<file path="src/rtl/alu_operand_stage_pkg.sv">
//------------------------------------------------------------------------------
// Module   : alu_operand_stage_pkg
// Purpose  : Shared widths, ALU function encodings, stage FSM states, the
//            held-entry record and the funct_alu forming helper for the
//            ALU operand stage.
// Ports    : none (package)
// Revision : 1.0 - initial release
//------------------------------------------------------------------------------
`default_nettype none

package alu_operand_stage_pkg;

  localparam int XLEN    = 32;
  localparam int REGADDR = 5;

  // ALU function encodings: {funct7[5], funct3}
  localparam logic [3:0] FUNCT_ALU_ADD = 4'b0000;
  localparam logic [3:0] FUNCT_ALU_SUB = 4'b1000;
  localparam logic [3:0] FUNCT_ALU_SRL = 4'b0101;
  localparam logic [3:0] FUNCT_ALU_SRA = 4'b1101;

  // Stage occupancy: EMPTY (nothing held), BUSY (main only), FULL (main+skid)
  typedef enum logic [1:0] {
    ST_EMPTY = 2'd0,
    ST_BUSY  = 2'd1,
    ST_FULL  = 2'd2
  } state_t;

  // One held instruction. The source addresses and flags travel with the
  // operands so a held entry can still pick up a later writeback.
  typedef struct packed {
    logic [XLEN-1:0]    op1;
    logic [XLEN-1:0]    op2;
    logic [3:0]         funct_alu;
    logic [REGADDR-1:0] rd_addr;
    logic [REGADDR-1:0] rs1_addr;
    logic [REGADDR-1:0] rs2_addr;
    logic               src1_pc;
    logic               src2_imm;
  } slot_t;

  // Bit 3 comes from instr[30] for register-register ops and for the
  // right-shift group (SRLI/SRAI). For every other OP-IMM, instr[30] is an
  // immediate bit, so it must be masked or ADDI would turn into SUB.
  function automatic logic [3:0] form_funct_alu(input logic [2:0] funct3,
                                                input logic       funct7b5,
                                                input logic       is_opimm);
    logic bit3;
    bit3 = funct7b5 & (~is_opimm | (funct3 == FUNCT_ALU_SRL[2:0]));
    return {bit3, funct3};
  endfunction

endpackage

`default_nettype wire

</file>
<file path="src/rtl/alu_operand_slot.sv">
//------------------------------------------------------------------------------
// Module   : alu_operand_slot
// Purpose  : One held-instruction register (operands, funct_alu, rd, source
//            addresses and flags) with optional writeback forwarding applied
//            both to a newly loaded entry and to the entry while it is held.
// Config   : `ALU_OPERAND_FWD_EN enables forwarding; when undefined the wb_*
//            inputs are ignored and no compare logic exists.
// Ports    : clk, rst_n      - clock, async active-low reset
//            load           - capture d this cycle, else keep the held entry
//            d              - entry to capture
//            wb_we/wb_rd_addr/wb_data - writeback bus
//            q              - held entry
// Revision : 1.0 - initial release
//------------------------------------------------------------------------------
`default_nettype none

module alu_operand_slot
  import alu_operand_stage_pkg::*;
(
  input  logic               clk,
  input  logic               rst_n,
  input  logic               load,
  input  slot_t              d,
  input  logic               wb_we,
  input  logic [REGADDR-1:0] wb_rd_addr,
  input  logic [XLEN-1:0]    wb_data,
  output slot_t              q
);

  slot_t src;
  slot_t nxt;

  always_comb begin
    src = load ? d : q;
    nxt = src;
`ifdef ALU_OPERAND_FWD_EN
    // x0 is never a forwarding source; pc/imm operands are never replaced.
    if (wb_we && (wb_rd_addr != '0)) begin
      if (!src.src1_pc && (src.rs1_addr == wb_rd_addr)) nxt.op1 = wb_data;
      if (!src.src2_imm && (src.rs2_addr == wb_rd_addr)) nxt.op2 = wb_data;
    end
`endif
  end

`ifndef ALU_OPERAND_FWD_EN
  logic unused_wb;
  assign unused_wb = ^{wb_we, wb_rd_addr, wb_data};
`endif

  always_ff @(posedge clk or negedge rst_n) begin
    if (!rst_n) q <= '0;
    else        q <= nxt;
  end

endmodule

`default_nettype wire

</file>
<file path="src/rtl/alu_operand_stage.sv">
//------------------------------------------------------------------------------
// Module   : alu_operand_stage
// Purpose  : Execute-stage front end ahead of the ALU. Accepts decoded
//            instructions over valid/ready, selects rs1/pc and rs2/imm,
//            forms funct_alu and holds the result in a main register backed
//            by a skid register so in_ready can be registered.
// Config   : `ALU_OPERAND_FWD_EN enables writeback forwarding into captured
//            and held register-sourced operands.
// Ports    : clk, rst_n, flush          - clock, async reset, sync kill
//            in_valid/in_ready, in_*     - decode side handshake and fields
//            wb_we/wb_rd_addr/wb_data    - writeback bus
//            out_valid/out_ready         - ALU side handshake
//            aluin1, aluin2, funct_alu, out_rd_addr - ALU side payload
// Revision : 1.0 - initial release
//------------------------------------------------------------------------------
`default_nettype none

module alu_operand_stage
  import alu_operand_stage_pkg::*;
(
  input  logic               clk,
  input  logic               rst_n,
  input  logic               flush,
  input  logic               in_valid,
  output logic               in_ready,
  input  logic [XLEN-1:0]    in_pc,
  input  logic [XLEN-1:0]    in_rs1_data,
  input  logic [XLEN-1:0]    in_rs2_data,
  input  logic [XLEN-1:0]    in_imm,
  input  logic [REGADDR-1:0] in_rs1_addr,
  input  logic [REGADDR-1:0] in_rs2_addr,
  input  logic [REGADDR-1:0] in_rd_addr,
  input  logic [2:0]         in_funct3,
  input  logic               in_funct7b5,
  input  logic               in_src1_pc,
  input  logic               in_src2_imm,
  input  logic               in_is_opimm,
  input  logic               wb_we,
  input  logic [REGADDR-1:0] wb_rd_addr,
  input  logic [XLEN-1:0]    wb_data,
  output logic               out_valid,
  input  logic               out_ready,
  output logic [XLEN-1:0]    aluin1,
  output logic [XLEN-1:0]    aluin2,
  output logic [3:0]         funct_alu,
  output logic [REGADDR-1:0] out_rd_addr
);

  state_t state, state_d;
  slot_t  in_entry, main_d, main_q, skid_q;
  logic   main_load, main_from_skid, skid_load;
  logic   in_xfer, out_xfer;

  // Both handshake outputs decode straight from the state register.
  assign in_ready  = (state != ST_FULL);
  assign out_valid = (state != ST_EMPTY);
  assign in_xfer   = in_valid & in_ready;
  assign out_xfer  = out_valid & out_ready;

  always_comb begin
    in_entry.op1       = in_src1_pc  ? in_pc  : in_rs1_data;
    in_entry.op2       = in_src2_imm ? in_imm : in_rs2_data;
    in_entry.funct_alu = form_funct_alu(in_funct3, in_funct7b5, in_is_opimm);
    in_entry.rd_addr   = in_rd_addr;
    in_entry.rs1_addr  = in_rs1_addr;
    in_entry.rs2_addr  = in_rs2_addr;
    in_entry.src1_pc   = in_src1_pc;
    in_entry.src2_imm  = in_src2_imm;
  end

  always_ff @(posedge clk or negedge rst_n) begin
    if (!rst_n) state <= ST_EMPTY;
    else        state <= state_d;
  end

  always_comb begin
    state_d        = state;
    main_load      = 1'b0;
    main_from_skid = 1'b0;
    skid_load      = 1'b0;
    if (flush) begin
      // Flush beats any transfer: held entries and a coincident input die.
      state_d = ST_EMPTY;
    end else begin
      case (state)
        ST_EMPTY: begin
          if (in_xfer) begin
            state_d   = ST_BUSY;
            main_load = 1'b1;
          end
        end
        ST_BUSY: begin
          if (in_xfer && out_xfer) begin
            main_load = 1'b1;
          end else if (out_xfer) begin
            state_d = ST_EMPTY;
          end else if (in_xfer) begin
            state_d   = ST_FULL;
            skid_load = 1'b1;
          end
        end
        ST_FULL: begin
          if (out_xfer) begin
            state_d        = ST_BUSY;
            main_load      = 1'b1;
            main_from_skid = 1'b1;
          end
        end
        default: state_d = ST_EMPTY;
      endcase
    end
  end

  assign main_d = main_from_skid ? skid_q : in_entry;

  alu_operand_slot u_main (
    .clk        (clk),
    .rst_n      (rst_n),
    .load       (main_load),
    .d          (main_d),
    .wb_we      (wb_we),
    .wb_rd_addr (wb_rd_addr),
    .wb_data    (wb_data),
    .q          (main_q)
  );

  alu_operand_slot u_skid (
    .clk        (clk),
    .rst_n      (rst_n),
    .load       (skid_load),
    .d          (in_entry),
    .wb_we      (wb_we),
    .wb_rd_addr (wb_rd_addr),
    .wb_data    (wb_data),
    .q          (skid_q)
  );

  assign aluin1      = main_q.op1;
  assign aluin2      = main_q.op2;
  assign funct_alu   = main_q.funct_alu;
  assign out_rd_addr = main_q.rd_addr;

  // Source bookkeeping of the main entry only matters inside the slot.
  logic unused_main;
  assign unused_main = ^{main_q.rs1_addr, main_q.rs2_addr,
                         main_q.src1_pc, main_q.src2_imm};

endmodule

`default_nettype wire

</file>
<file path="config.mk">
export PLATFORM = ihp-sg13g2
export DESIGN_NAME = alu_operand_stage
export DESIGN_NICKNAME = d
export VERILOG_FILES = /design/src/rtl/alu_operand_stage_pkg.sv /design/src/rtl/alu_operand_slot.sv /design/src/rtl/alu_operand_stage.sv
export SDC_FILE = /design/constraint.sdc
export NUM_CORES = 1
export LEC_CHECK = 0
export CORE_ASPECT_RATIO = 1.2
export CORE_MARGIN = 25
export CORE_UTILIZATION = 40
export CTS_BUF_LIST = sg13g2_buf_4 sg13g2_buf_8
export CTS_CLUSTER_DIAMETER = 100
export DETAILED_ROUTE_END_ITERATION = 6
export DONT_BUFFER_PORTS = 1
export SYNTH_ARGS = -nofsm -noshare
export SYNTH_HDL_FRONTEND = slang
export SYNTH_SLANG_ARGS = --single-unit
</file>
<file path="constraint.sdc">
create_clock -name clk -period 1.4 [get_ports clk]
set_input_delay 0.07 -clock clk [delete_from_list [all_inputs] [get_ports clk]]
set_output_delay 0.07 -clock clk [all_outputs]
set_load 0.01 [all_outputs]
</file>
<file path="ihp-sg13g2_excerpts/config.mk">
# Some lines of ihp-sg13g2/config.mk
# The design's config.mk overrides what is set with ?=.
export DONT_USE_CELLS += \
sg13g2_lgcp_1 \
sg13g2_sighold \
sg13g2_slgcp_1 \
sg13g2_dfrbp_2
export IO_PLACER_V ?= Metal2
export IO_PLACER_H ?= Metal3
export CORE_MARGIN ?= 17.5
export PLACE_DENSITY ?= 0.65
export MIN_ROUTING_LAYER    ?= Metal2
export MAX_ROUTING_LAYER    ?= Metal5
</file>
<file path="ihp-sg13g2_excerpts/tech.lef">
# Some lines of ihp-sg13g2/lef/sg13g2_tech.lef
LAYER Metal2
  TYPE ROUTING ;
  DIRECTION VERTICAL ;
  PITCH 0.48 ;
  WIDTH 0.20 ;
END Metal2
LAYER Metal3
  TYPE ROUTING ;
  DIRECTION HORIZONTAL ;
  PITCH 0.42 ;
  WIDTH 0.20 ;
END Metal3
LAYER Metal4
  TYPE ROUTING ;
  DIRECTION VERTICAL ;
  PITCH 0.48 ;
  WIDTH 0.20 ;
END Metal4
LAYER Metal5
  TYPE ROUTING ;
  DIRECTION HORIZONTAL ;
  PITCH 0.42 ;
  WIDTH 0.20 ;
END Metal5
# Some lines of ihp-sg13g2/lef/sg13g2_stdcell.lef
SITE CoreSite
  CLASS CORE ;
  SIZE 0.48 BY 3.78 ;
END CoreSite
</file>
<file path="ihp-sg13g2_excerpts/setRC.tcl">
# Some lines of ihp-sg13g2/setRC.tcl
# kohm/um and pF/um, for estimates until the routed wires are extracted.
set_layer_rc -layer Metal2 -resistance 2.53519E-03 -capacitance 1.69121E-04
set_layer_rc -layer Metal3 -resistance 1.54329E-03 -capacitance 1.82832E-04
set_layer_rc -layer Metal4 -resistance 6.31424E-04 -capacitance 1.66454E-04
set_layer_rc -layer Metal5 -resistance 6.84051E-04 -capacitance 8.57431E-05
set_wire_rc -signal -resistance 2.07259E-03 -capacitance 1.73072E-04
set_wire_rc -clock -resistance 2.48603E-03 -capacitance 1.44812E-04
</file>
<file path="ihp-sg13g2_excerpts/cells.lib">
/* An excerpt, not the whole library; the values are those that the flow read. It holds, for a
   selection of cell families, the type with the most total area after synthesis of run 1. Some
   cells of the worst setup path after synthesis of run 1 are included. Some of that path's arcs
   have their delay table, with only the index points near the path's slews and loads. Of an arc's
   conditions, only those that set its delay on the path are kept. Further tables are examples, with
   their first few index points only. Other cells, attributes and tables are omitted. */
/* ihp-sg13g2/lib/sg13g2_stdcell_typ_1p20V_25C.lib */
library (sg13g2_stdcell_typ_1p20V_25C) {
  delay_model : table_lookup;
  capacitive_load_unit (1,pf);
  leakage_power_unit : "1pW";
  time_unit : "1ns";
  voltage_unit : "1V";
  nom_temperature : 25;
  nom_voltage : 1.2;
  operating_conditions (sg13g2_stdcell_typ_1p20V_25C) {
    process : 1;
    temperature : 25;
    voltage : 1.2;
  }
  power_lut_template (POWER_7x7ds1) {
    variable_1 : input_transition_time;
    variable_2 : total_output_net_capacitance;
  }
  lu_table_template (TIMING_DELAY_7x7ds1) {
    variable_1 : input_net_transition;
    variable_2 : total_output_net_capacitance;
  }
  power_lut_template (passive_POWER_7x1ds1) {
    variable_1 : input_transition_time;
  }
  cell (sg13g2_buf_8) {
    area : 23.5872;
    cell_leakage_power : 692.69;
    pin (X) {
      direction : "output";
      function : "A";
      timing () {
        related_pin : "A";
        timing_sense : positive_unate;
        timing_type : combinational;
        cell_fall (TIMING_DELAY_7x7ds1) {
          index_1 ("0.0966, 0.174");
          index_2 ("0.001, 0.1872");
          values ( \
            "0.100198, 0.166951", \
            "0.124937, 0.193854" \
          );
        }
      }
    }
    pin (A) {
      direction : "input";
      capacitance : 0.00856578;
    }
  }
  cell (sg13g2_dfrbpq_1) {
    area : 48.9888;
    cell_leakage_power : 510.516;
    pin (Q) {
      direction : "output";
      function : "IQ";
      timing () {
        related_pin : "CLK";
        timing_sense : non_unate;
        timing_type : rising_edge;
        cell_rise (TIMING_DELAY_7x7ds1) {
          index_1 ("0.0186, 0.0966, 0.174");
          index_2 ("0.001, 0.0234");
          values ( \
            "0.156312, 0.221556", \
            "0.193883, 0.259702", \
            "0.219552, 0.28525" \
          );
        }
      }
    }
    pin (CLK) {
      direction : "input";
      capacitance : 0.00276968;
      internal_power () {
        rise_power (passive_POWER_7x1ds1) {
          index_1 ("0.0186, 0.0966");
          values ( \
            "0.0110468, 0.0106605" \
          );
        }
      }
    }
    pin (D) {
      direction : "input";
      capacitance : 0.00141962;
    }
    pin (RESET_B) {
      direction : "input";
      capacitance : 0.00508666;
    }
    ff (IQ,IQN) {
      clear : "RESET_B'";
      clocked_on : "CLK";
      next_state : "D";
    }
  }
  cell (sg13g2_mux2_1) {
    area : 18.144;
    cell_leakage_power : 246.339;
    pin (X) {
      direction : "output";
      function : "(!S*A0)+(S*A1)";
      timing () {
        related_pin : "S";
        timing_sense : positive_unate;
        timing_type : combinational;
        when : "(!A0 * A1)";
        cell_fall (TIMING_DELAY_7x7ds1) {
          index_1 ("0.0186, 0.0966, 0.174");
          index_2 ("0.001, 0.0234");
          values ( \
            "0.108231, 0.174103", \
            "0.13872, 0.20482", \
            "0.160688, 0.228133" \
          );
        }
      }
      internal_power () {
        related_pin : "S";
        rise_power (POWER_7x7ds1) {
          index_1 ("0.0186, 0.0966");
          index_2 ("0.001, 0.0234");
          values ( \
            "0.00907677, 0.00945737", \
            "0.00898543, 0.00934673" \
          );
        }
      }
    }
    pin (A0) {
      direction : "input";
      capacitance : 0.00278055;
    }
    pin (A1) {
      direction : "input";
      capacitance : 0.00288461;
    }
    pin (S) {
      direction : "input";
      capacitance : 0.00505031;
    }
  }
  cell (sg13g2_nand3b_1) {
    area : 12.7008;
    pin (Y) {
      direction : "output";
      function : "!(!A_N*B*C)";
      timing () {
        related_pin : "C";
        timing_sense : negative_unate;
        timing_type : combinational;
        cell_fall (TIMING_DELAY_7x7ds1) {
          index_1 ("0.0186, 0.0966, 0.174");
          index_2 ("0.001, 0.0234");
          values ( \
            "0.0602347, 0.196311", \
            "0.0852217, 0.226951", \
            "0.10193, 0.253028" \
          );
        }
      }
    }
    pin (A_N) {
      direction : "input";
      capacitance : 0.00222256;
    }
    pin (B) {
      direction : "input";
      capacitance : 0.00297309;
    }
    pin (C) {
      direction : "input";
      capacitance : 0.00298984;
    }
  }
  cell (sg13g2_nor2b_2) {
    area : 12.7008;
    pin (Y) {
      direction : "output";
      function : "!(A+!B_N)";
      timing () {
        related_pin : "B_N";
        timing_sense : positive_unate;
        timing_type : combinational;
        cell_rise (TIMING_DELAY_7x7ds1) {
          index_1 ("0.0186, 0.0966, 0.174");
          index_2 ("0.001, 0.0468, 0.078");
          values ( \
            "0.0785573, 0.213982, 0.30378", \
            "0.116584, 0.252127, 0.34221", \
            "0.14183, 0.278166, 0.368214" \
          );
        }
      }
    }
    pin (A) {
      direction : "input";
      capacitance : 0.00567165;
    }
    pin (B_N) {
      direction : "input";
      capacitance : 0.00268047;
    }
  }
}
</file>
Cells and area after synthesis of run 1, for the excerpt's cell types

Instances and area:

| cell type                     | count | area of all instances (um^2) |
|---|---|---|
| dfrbpq_1                      | 148   | 7250.3 |
| mux2_1                        | 282   | 5116.6 |
| buf_8                         | 16    | 377.4 |
| nand3b_1                      | 2     | 25.4 |
| nor2b_2                       | 1     | 12.7 |
| types not in the excerpt (17) | 38    | 606.0 |
| total                         | 487   | 13388.5 |

Slew, load and delay along the worst setup path after synthesis of run 1

Ideal clock, no wire load.

Path type: flip-flop to flip-flop
Clock arrival at the launching flip-flop: 0.0000 ns

Arc by arc:

| cell type | timing arc | transitions | slew at the input (ns) | load (pF) | arc delay (ns) |
|---|---|---|---|---|---|
| dfrbpq_1  | CLK->Q     | rise->rise  | 0.0000                 | 0.0146    | 0.1870 |
| nor2b_2   | B_N->Y     | rise->rise  | 0.0695                 | 0.0155    | 0.1464 |
| nand3b_1  | C->Y       | rise->fall  | 0.0879                 | 0.0084    | 0.1292 |
| buf_8     | A->X       | fall->fall  | 0.0990                 | 0.1324    | 0.1481 |
| buf_16    | A->X       | fall->fall  | 0.0656                 | 0.0500    | 0.0943 |
| mux2_1    | S->X       | fall->fall  | 0.0268                 | 0.0028    | 0.1168 |
| mux2_1    | A1->X      | fall->fall  | 0.0353                 | 0.0014    | 0.1052 |

Arrival time: 0.9270 ns
Required time: 1.2782 ns
Setup slack: 0.3512 ns

==> metrics, run 1 <==
outcome complete, but fails checks; violated checks max-fanout violations; RSZ-0062 raised after global routing no; DRT iter0 DRCs ~160; Pins Over Slew Limit 0; pre-CTS WS around 0.017 ns; main flop type after synthesis dfrbpq_1; share of the synthesized area in the top cell type 0.542; FF-to-FF path depth 6; initial antenna violation count 0; Least-Margin Pin Slew ~0.29 ns; top cells by count, synth mux2_1, dfrbpq_1, buf_8; num tapcells 0; cells after synthesis 487; power density cells around 810 nW/um^2; Sink Count 148; Relative slew margins 0.886; via count 4389; GP Congestion about 0.6; reg-to-reg startpoint state[1]$_DFFE_PN0P_; Buf/Inv on CP 4; Via density 6.58; root buffer cell buf_8; Layout area overhead 18.8%; max cap viols 0; register area share after synthesis 0.542; post-route ant nets 0; Filler cells 1679; Post-DP HPWL between 15 and 20 mm; Nets between 800 and 900; Largest stage delay, worst path 0.46 ns; pins over their fanout limit 1; Worst R2R Setup Slack 0.12 ns; maximum clock rate 775 MHz; Critical Path RT between 1.5 and 2 ns; P_leak 1210 nW; Syn Std Cell Area 13400 sq um; Worst setup EP type asynchronous set/reset pin; vias in the first global route 4858; CP max FO 9; Netlist cell types 22; Die H 250 microns; row count 52; final setup violation count 0; global route overflow 0; CP Depth 4; setup ws final around 0.11 ns; clk_skew 0.00500 ns; synth warn 1; most common cell in the netlist mux2_1; maximum vdd drop approximately 6.5 mV; Reg2Reg Capture Point u_main.q[71]$_DFFE_PN0P_; Post-Syn Nets around 700; post-synth top area cell dfrbpq_1; slowest stage cell, crit path dlygate4sd3_1; cell repeated most along the worst path buf_1; startpoint types input pin; layout cell share with drive strength beyond 1 0.117; die footprint 54300 sq um; post-layout min period 1.29 ns; fin cells 667; CTS Buffer Depth 3; Initial Util 0.409; TNS Setup 0 ns; Placed Area 13100 sq um; final wirelength 28.5 mm; TritonCTS buffer count 49; crit path cell chain dlygate4sd3_1 > buf_1 > buf_1 > buf_1; CP Class input pin to asynchronous set/reset pin; first-pass GRT wire length 39.7 mm; diode count 0; Core Region 32700 sq um; WP data arrival 1.40 ns; #FFs+latches synth 148; DR WL/cell 42.8 microns; Mean Syn Cell Area 27.5 sq um; GRT Resource Usage Total 0.0668; Worst-path clk slew ~0.02 ns; fin area 15900 sq um; Fin. Hold Viols 0; number of remaining DRC errors 0; number of I/O port buffers 0; Post-Place Cells 495; Tcrit/Tclk final 0.922; TritonCTS clock tree done; Worst Hold Class input pin to register; cell family with most CP delay buffers and inverters; H-tree levels 5; Critical Path Source rst_n; Top-Level Pins 268; ranking of synthesized cells by area dfrbpq_1, mux2_1, buf_8; chip width about 220 microns; drt first pass iters 4; worst setup path endpoint u_main.q[73]$_DFFE_PN0P_; Worst-Skew Late Latency 0.30 ns; largest net degree at the start of global routing 33
placed cells by master, fill, tap and decap left out:
| cell | instances |
|---|---|
| nand3b_1 | 2 |
| a21o_1 | 3 |
| a221oi_1 | 1 |
| inv_1 | 15 |
| nor4_1 | 1 |
| buf_1 | 37 |
| nand3_1 | 1 |
| buf_4 | 2 |
| mux2_1 | 282 |
| nand2b_1 | 2 |
| a21oi_2 | 1 |
| buf_8 | 57 |
| nor2b_2 | 1 |
| nand2_1 | 1 |
| nor3_1 | 1 |
| dlygate4sd3_1 | 88 |
| a21oi_1 | 2 |
| buf_2 | 17 |
| nor2b_1 | 2 |
| o21ai_1 | 2 |
| or2_1 | 1 |
| dfrbpq_1 | 148 |
registers in the layout, summed over array words and instances, names as in the netlist:
signal and cells:
state 2, u_main.q 73, u_skid.q 73
kinds of logic after synthesis:
kind of cell	Yosys count	synth area share
buf+inv	36	0.0596
flops	148	0.542
simple gates	12	0.00894
compound gates	9	0.00772
mux	282	0.382
report_power, final:
part	total, mW	internal (mW)	switching (mW)
registers	7.68	7.12	0.562
clock network	3.92	2.58	1.34
logic	1.27	0.904	0.364
through the flow:
stage | hold WS [ns] | total power, mW | utilization
2_1_floorplan | 0.128 | 8.44 | -
3_3_place_gp | 0.131 | 8.70 | 0.399
3_5_place_dp | 0.132 | 8.75 | 0.399
4_1_cts | 0.000449 | 12.9 | 0.472
5_1_grt | -0.00340 | 13.3 | 0.486
6_report | 0.0206 | 12.9 | 0.486
final cells by class:
class / instances / area [sq um] / share of cell area
multi-input cells: 303 / 5340 / 0.336
repair buffers: 152 / 2080 / 0.131
clock buffers: 49 / 1160 / 0.0727
clock inverters: 12 / 65.3 / 0.00411
inverters: 3 / 16.3 / 0.00103
flip-flops and latches: 148 / 7250 / 0.456
per-layer routing:
metal,up-vias,track usage,wire length [microns]
Metal1,2252,-,-
Metal2,2121,0.147,14100
Metal3,16,0.122,14300
Metal4,0,0,57
Metal5,-,0,0
worst min path at each step:
stage / cells past startpoint / start / to
global route: 2 / in_pc[1] / u_skid.q[54]$_DFFE_PN0P_
global placement: 1 / flush / state[0]$_DFFE_PN0P_
detailed placement: 1 / flush / state[0]$_DFFE_PN0P_
CTS: 2 / in_imm[30] / u_skid.q[51]$_DFFE_PN0P_
finish: 2 / in_pc[31] / u_skid.q[84]$_DFFE_PN0P_
floorplan: 1 / out_ready / state[1]$_DFFE_PN0P_
what timing repair did:
item                                   4_1_cts  5_1_grt
hold buffers                                71       17
setup buffers                                0        3
endpoints found under the hold margin       55       10
setup endpoints to repair                    0       24
gates resized for setup                      0        3
Note: power is estimated with default switching activity, not from simulation.
==> inputs of run 2 (changes only) <==
CORE_ASPECT_RATIO = 0.9   (was 1.2)
==> metrics, run 2 (same netlist as run 1, synthesis figures left out) <==
root buffer cell buf_8 (unchanged); hold slack -0.0976 ns (was 0.0206 ns); fin area 15700 sq um (was 15900 sq um); die footprint 54300 sq um (about the same); Worst-path clk slew 0.03 ns (was 0.02 ns); Top-Level Pins 268 (unchanged); Die H 224 microns (was 250 microns); reg-to-reg startpoint state[1]$_DFFE_PN0P_ (unchanged); Placed Area 13200 sq um (was 13100 sq um); post-layout min period 1.32 ns (was 1.29 ns); final wirelength 27.9 mm (was 28.5 mm); vias in the first global route 4646 (was 4858); P_leak 1210 nW (about the same); cell repeated most along the worst path mux2_1 (was buf_1); CP Depth 6 (was 4); number of I/O port buffers 0 (unchanged); global route overflow 0 (unchanged); TritonCTS clock tree done (unchanged); worst setup path endpoint u_main.q[59]$_DFFE_PN0P_ (was u_main.q[73]$_DFFE_PN0P_); maximum vdd drop 19.6 mV (was 6.45 mV); Worst Hold Class input pin to asynchronous set/reset pin (was input pin to register); diode count 0 (unchanged); slowest stage cell, crit path dfrbpq_1 (was dlygate4sd3_1); commonest non-fill, non-tap cell in the layout mux2_1 (unchanged); Fin. Hold Viols 47 (was 0); Tcrit/Tclk final 0.944 (was 0.922); Filler cells 1712 (was 1679); Largest stage delay, worst path 0.23 ns (was 0.46 ns); Initial Util 0.410 (was 0.409); setup ws final 0.0783 ns (was 0.110 ns); layout cell share with drive strength beyond 1 0.120 (was 0.117); DRT iter0 DRCs 203 (was 164); GRT Resource Usage Total 0.0644 (was 0.0668); Worst setup EP type register (was asynchronous set/reset pin); Reg2Reg Capture Point u_main.q[59]$_DFFE_PN0P_ (was u_main.q[71]$_DFFE_PN0P_); WP data arrival 1.50 ns (was 1.40 ns); via count 4296 (was 4389); CP max FO 8 (was 9); FF-to-FF path depth 6 (unchanged); violated checks negative hold slack, max-fanout violations (was max-fanout violations); Critical Path Source state[1]$_DFFE_PN0P_ (was rst_n); CP Class register to register (was input pin to asynchronous set/reset pin); crit path cell chain nor2b_2 > nand3b_1 > buf_4 > buf_1 > mux2_1 > mux2_1 (was dlygate4sd3_1 > buf_1 > buf_1 > buf_1); post-route ant nets 0 (unchanged); row count 45 (was 52); number of remaining DRC errors 0 (unchanged); CTS Buffer Depth 3 (unchanged); Relative slew margins 0.903 (was 0.886); leading cell types in the layout, fill and taps excluded mux2_1, dfrbpq_1, dlygate4sd3_1 (unchanged); H-tree levels 5 (unchanged); Core Region 32700 sq um (about the same); TNS Setup 0 ns (unchanged); chip width 243 microns (was 217 microns); power density cells 816 nW/um^2 (was 809 nW/um^2); Pins Over Slew Limit 0 (unchanged); Layout area overhead 17.5% (was 18.8%); Via density 6.67 (was 6.58); Sink Count 148 (unchanged); Least-Margin Pin Slew 0.243 ns (was 0.285 ns); outcome complete, but fails checks (unchanged); startpoint types register (was input pin); max cap viols 0 (unchanged); Critical Path RT 1.58 ns (was 1.51 ns); cell family with most CP delay buffers and inverters (unchanged); Post-DP HPWL 19.2 mm (was 19.3 mm); maximum clock rate 757 MHz (was 775 MHz); first-pass GRT wire length 38.6 mm (was 39.7 mm); Buf/Inv on CP 2 (was 4); num tapcells 0 (unchanged); GP Congestion 0.558 (was 0.604); Power Total 12.8 mW (was 12.9 mW); clk_skew 0.00485 ns (was 0.00500 ns); pre-CTS WS 0.00654 ns (was 0.0174 ns); DR WL/cell 43.3 microns (was 42.8 microns); Nets 827 (was 850); Worst-Skew Late Latency 0.30 ns (about the same); largest net degree at the start of global routing 54 (was 33); Worst R2R Setup Slack 0.08 ns (was 0.12 ns); pins over their fanout limit 1 (unchanged); final setup violation count 0 (unchanged); Post-CTS Repair Setup Buffers 0 (unchanged); initial antenna violation count 0 (unchanged); top flop regs u_main.q (73), u_skid.q (73), state (2) (unchanged); drt first pass iters 4 (unchanged); TritonCTS buffer count 49 (unchanged)
[run 2: changes by cell type in the layout (fill, tap and decap cells not counted)]
cell,previous run,this run
nor4_1,1,0
buf_8,57,65
dlygate4sd3_1,88,74
nor4_2,0,1
buf_2,17,8
buf_4,2,1
buf_1,37,30
[run 2: timing repair]
item	CTS	global route
cloned	0	0
setup endpoints to repair	7	19
gates resized for setup	1	3
hold buffers	48	26
endpoints found under the hold margin	58	14
[run 2: worst min-delay path by stage]
stage          slack [ns]                       end
6_report             -0.1  u_skid.q[81]$_DFFE_PN0P_
5_1_grt             -0.01  u_skid.q[48]$_DFFE_PN0P_
4_1_cts            0.0002  u_skid.q[80]$_DFFE_PN0P_
3_5_place_dp         0.13      state[0]$_DFFE_PN0P_
3_3_place_gp         0.13      state[0]$_DFFE_PN0P_
2_1_floorplan        0.13      state[1]$_DFFE_PN0P_
[run 2: layout make-up]
type,count,area [sq um],share of cell area
Inverter,3,16.3,0.00104
Clock inverter,12,65.3,0.00415
Sequential cell,148,7250,0.461
Timing Repair Buffer,129,1890,0.120
Clock buffer,49,1160,0.0735
Multi-Input combinational cell,303,5350,0.340
[run 2: power by group]
part,switching [mW],internal (mW)
logic,0.341,0.900
clock network,1.32,2.58
registers,0.562,7.12
total,2.23,10.6
[run 2: layer usage]
metal | wire, microns | track usage
Metal5 | 0 | 0
Metal4 | 151 | 0.000157
Metal3 | 11300 | 0.0973
Metal2 | 16500 | 0.167
[run 2: stage by stage]
stage | util | instances
2_1_floorplan | - | 487
3_3_place_gp | 0.403 | 494
5_1_grt | 0.482 | 644
6_report | 0.482 | 644
4_1_cts | 0.465 | 603
3_5_place_dp | 0.403 | 494
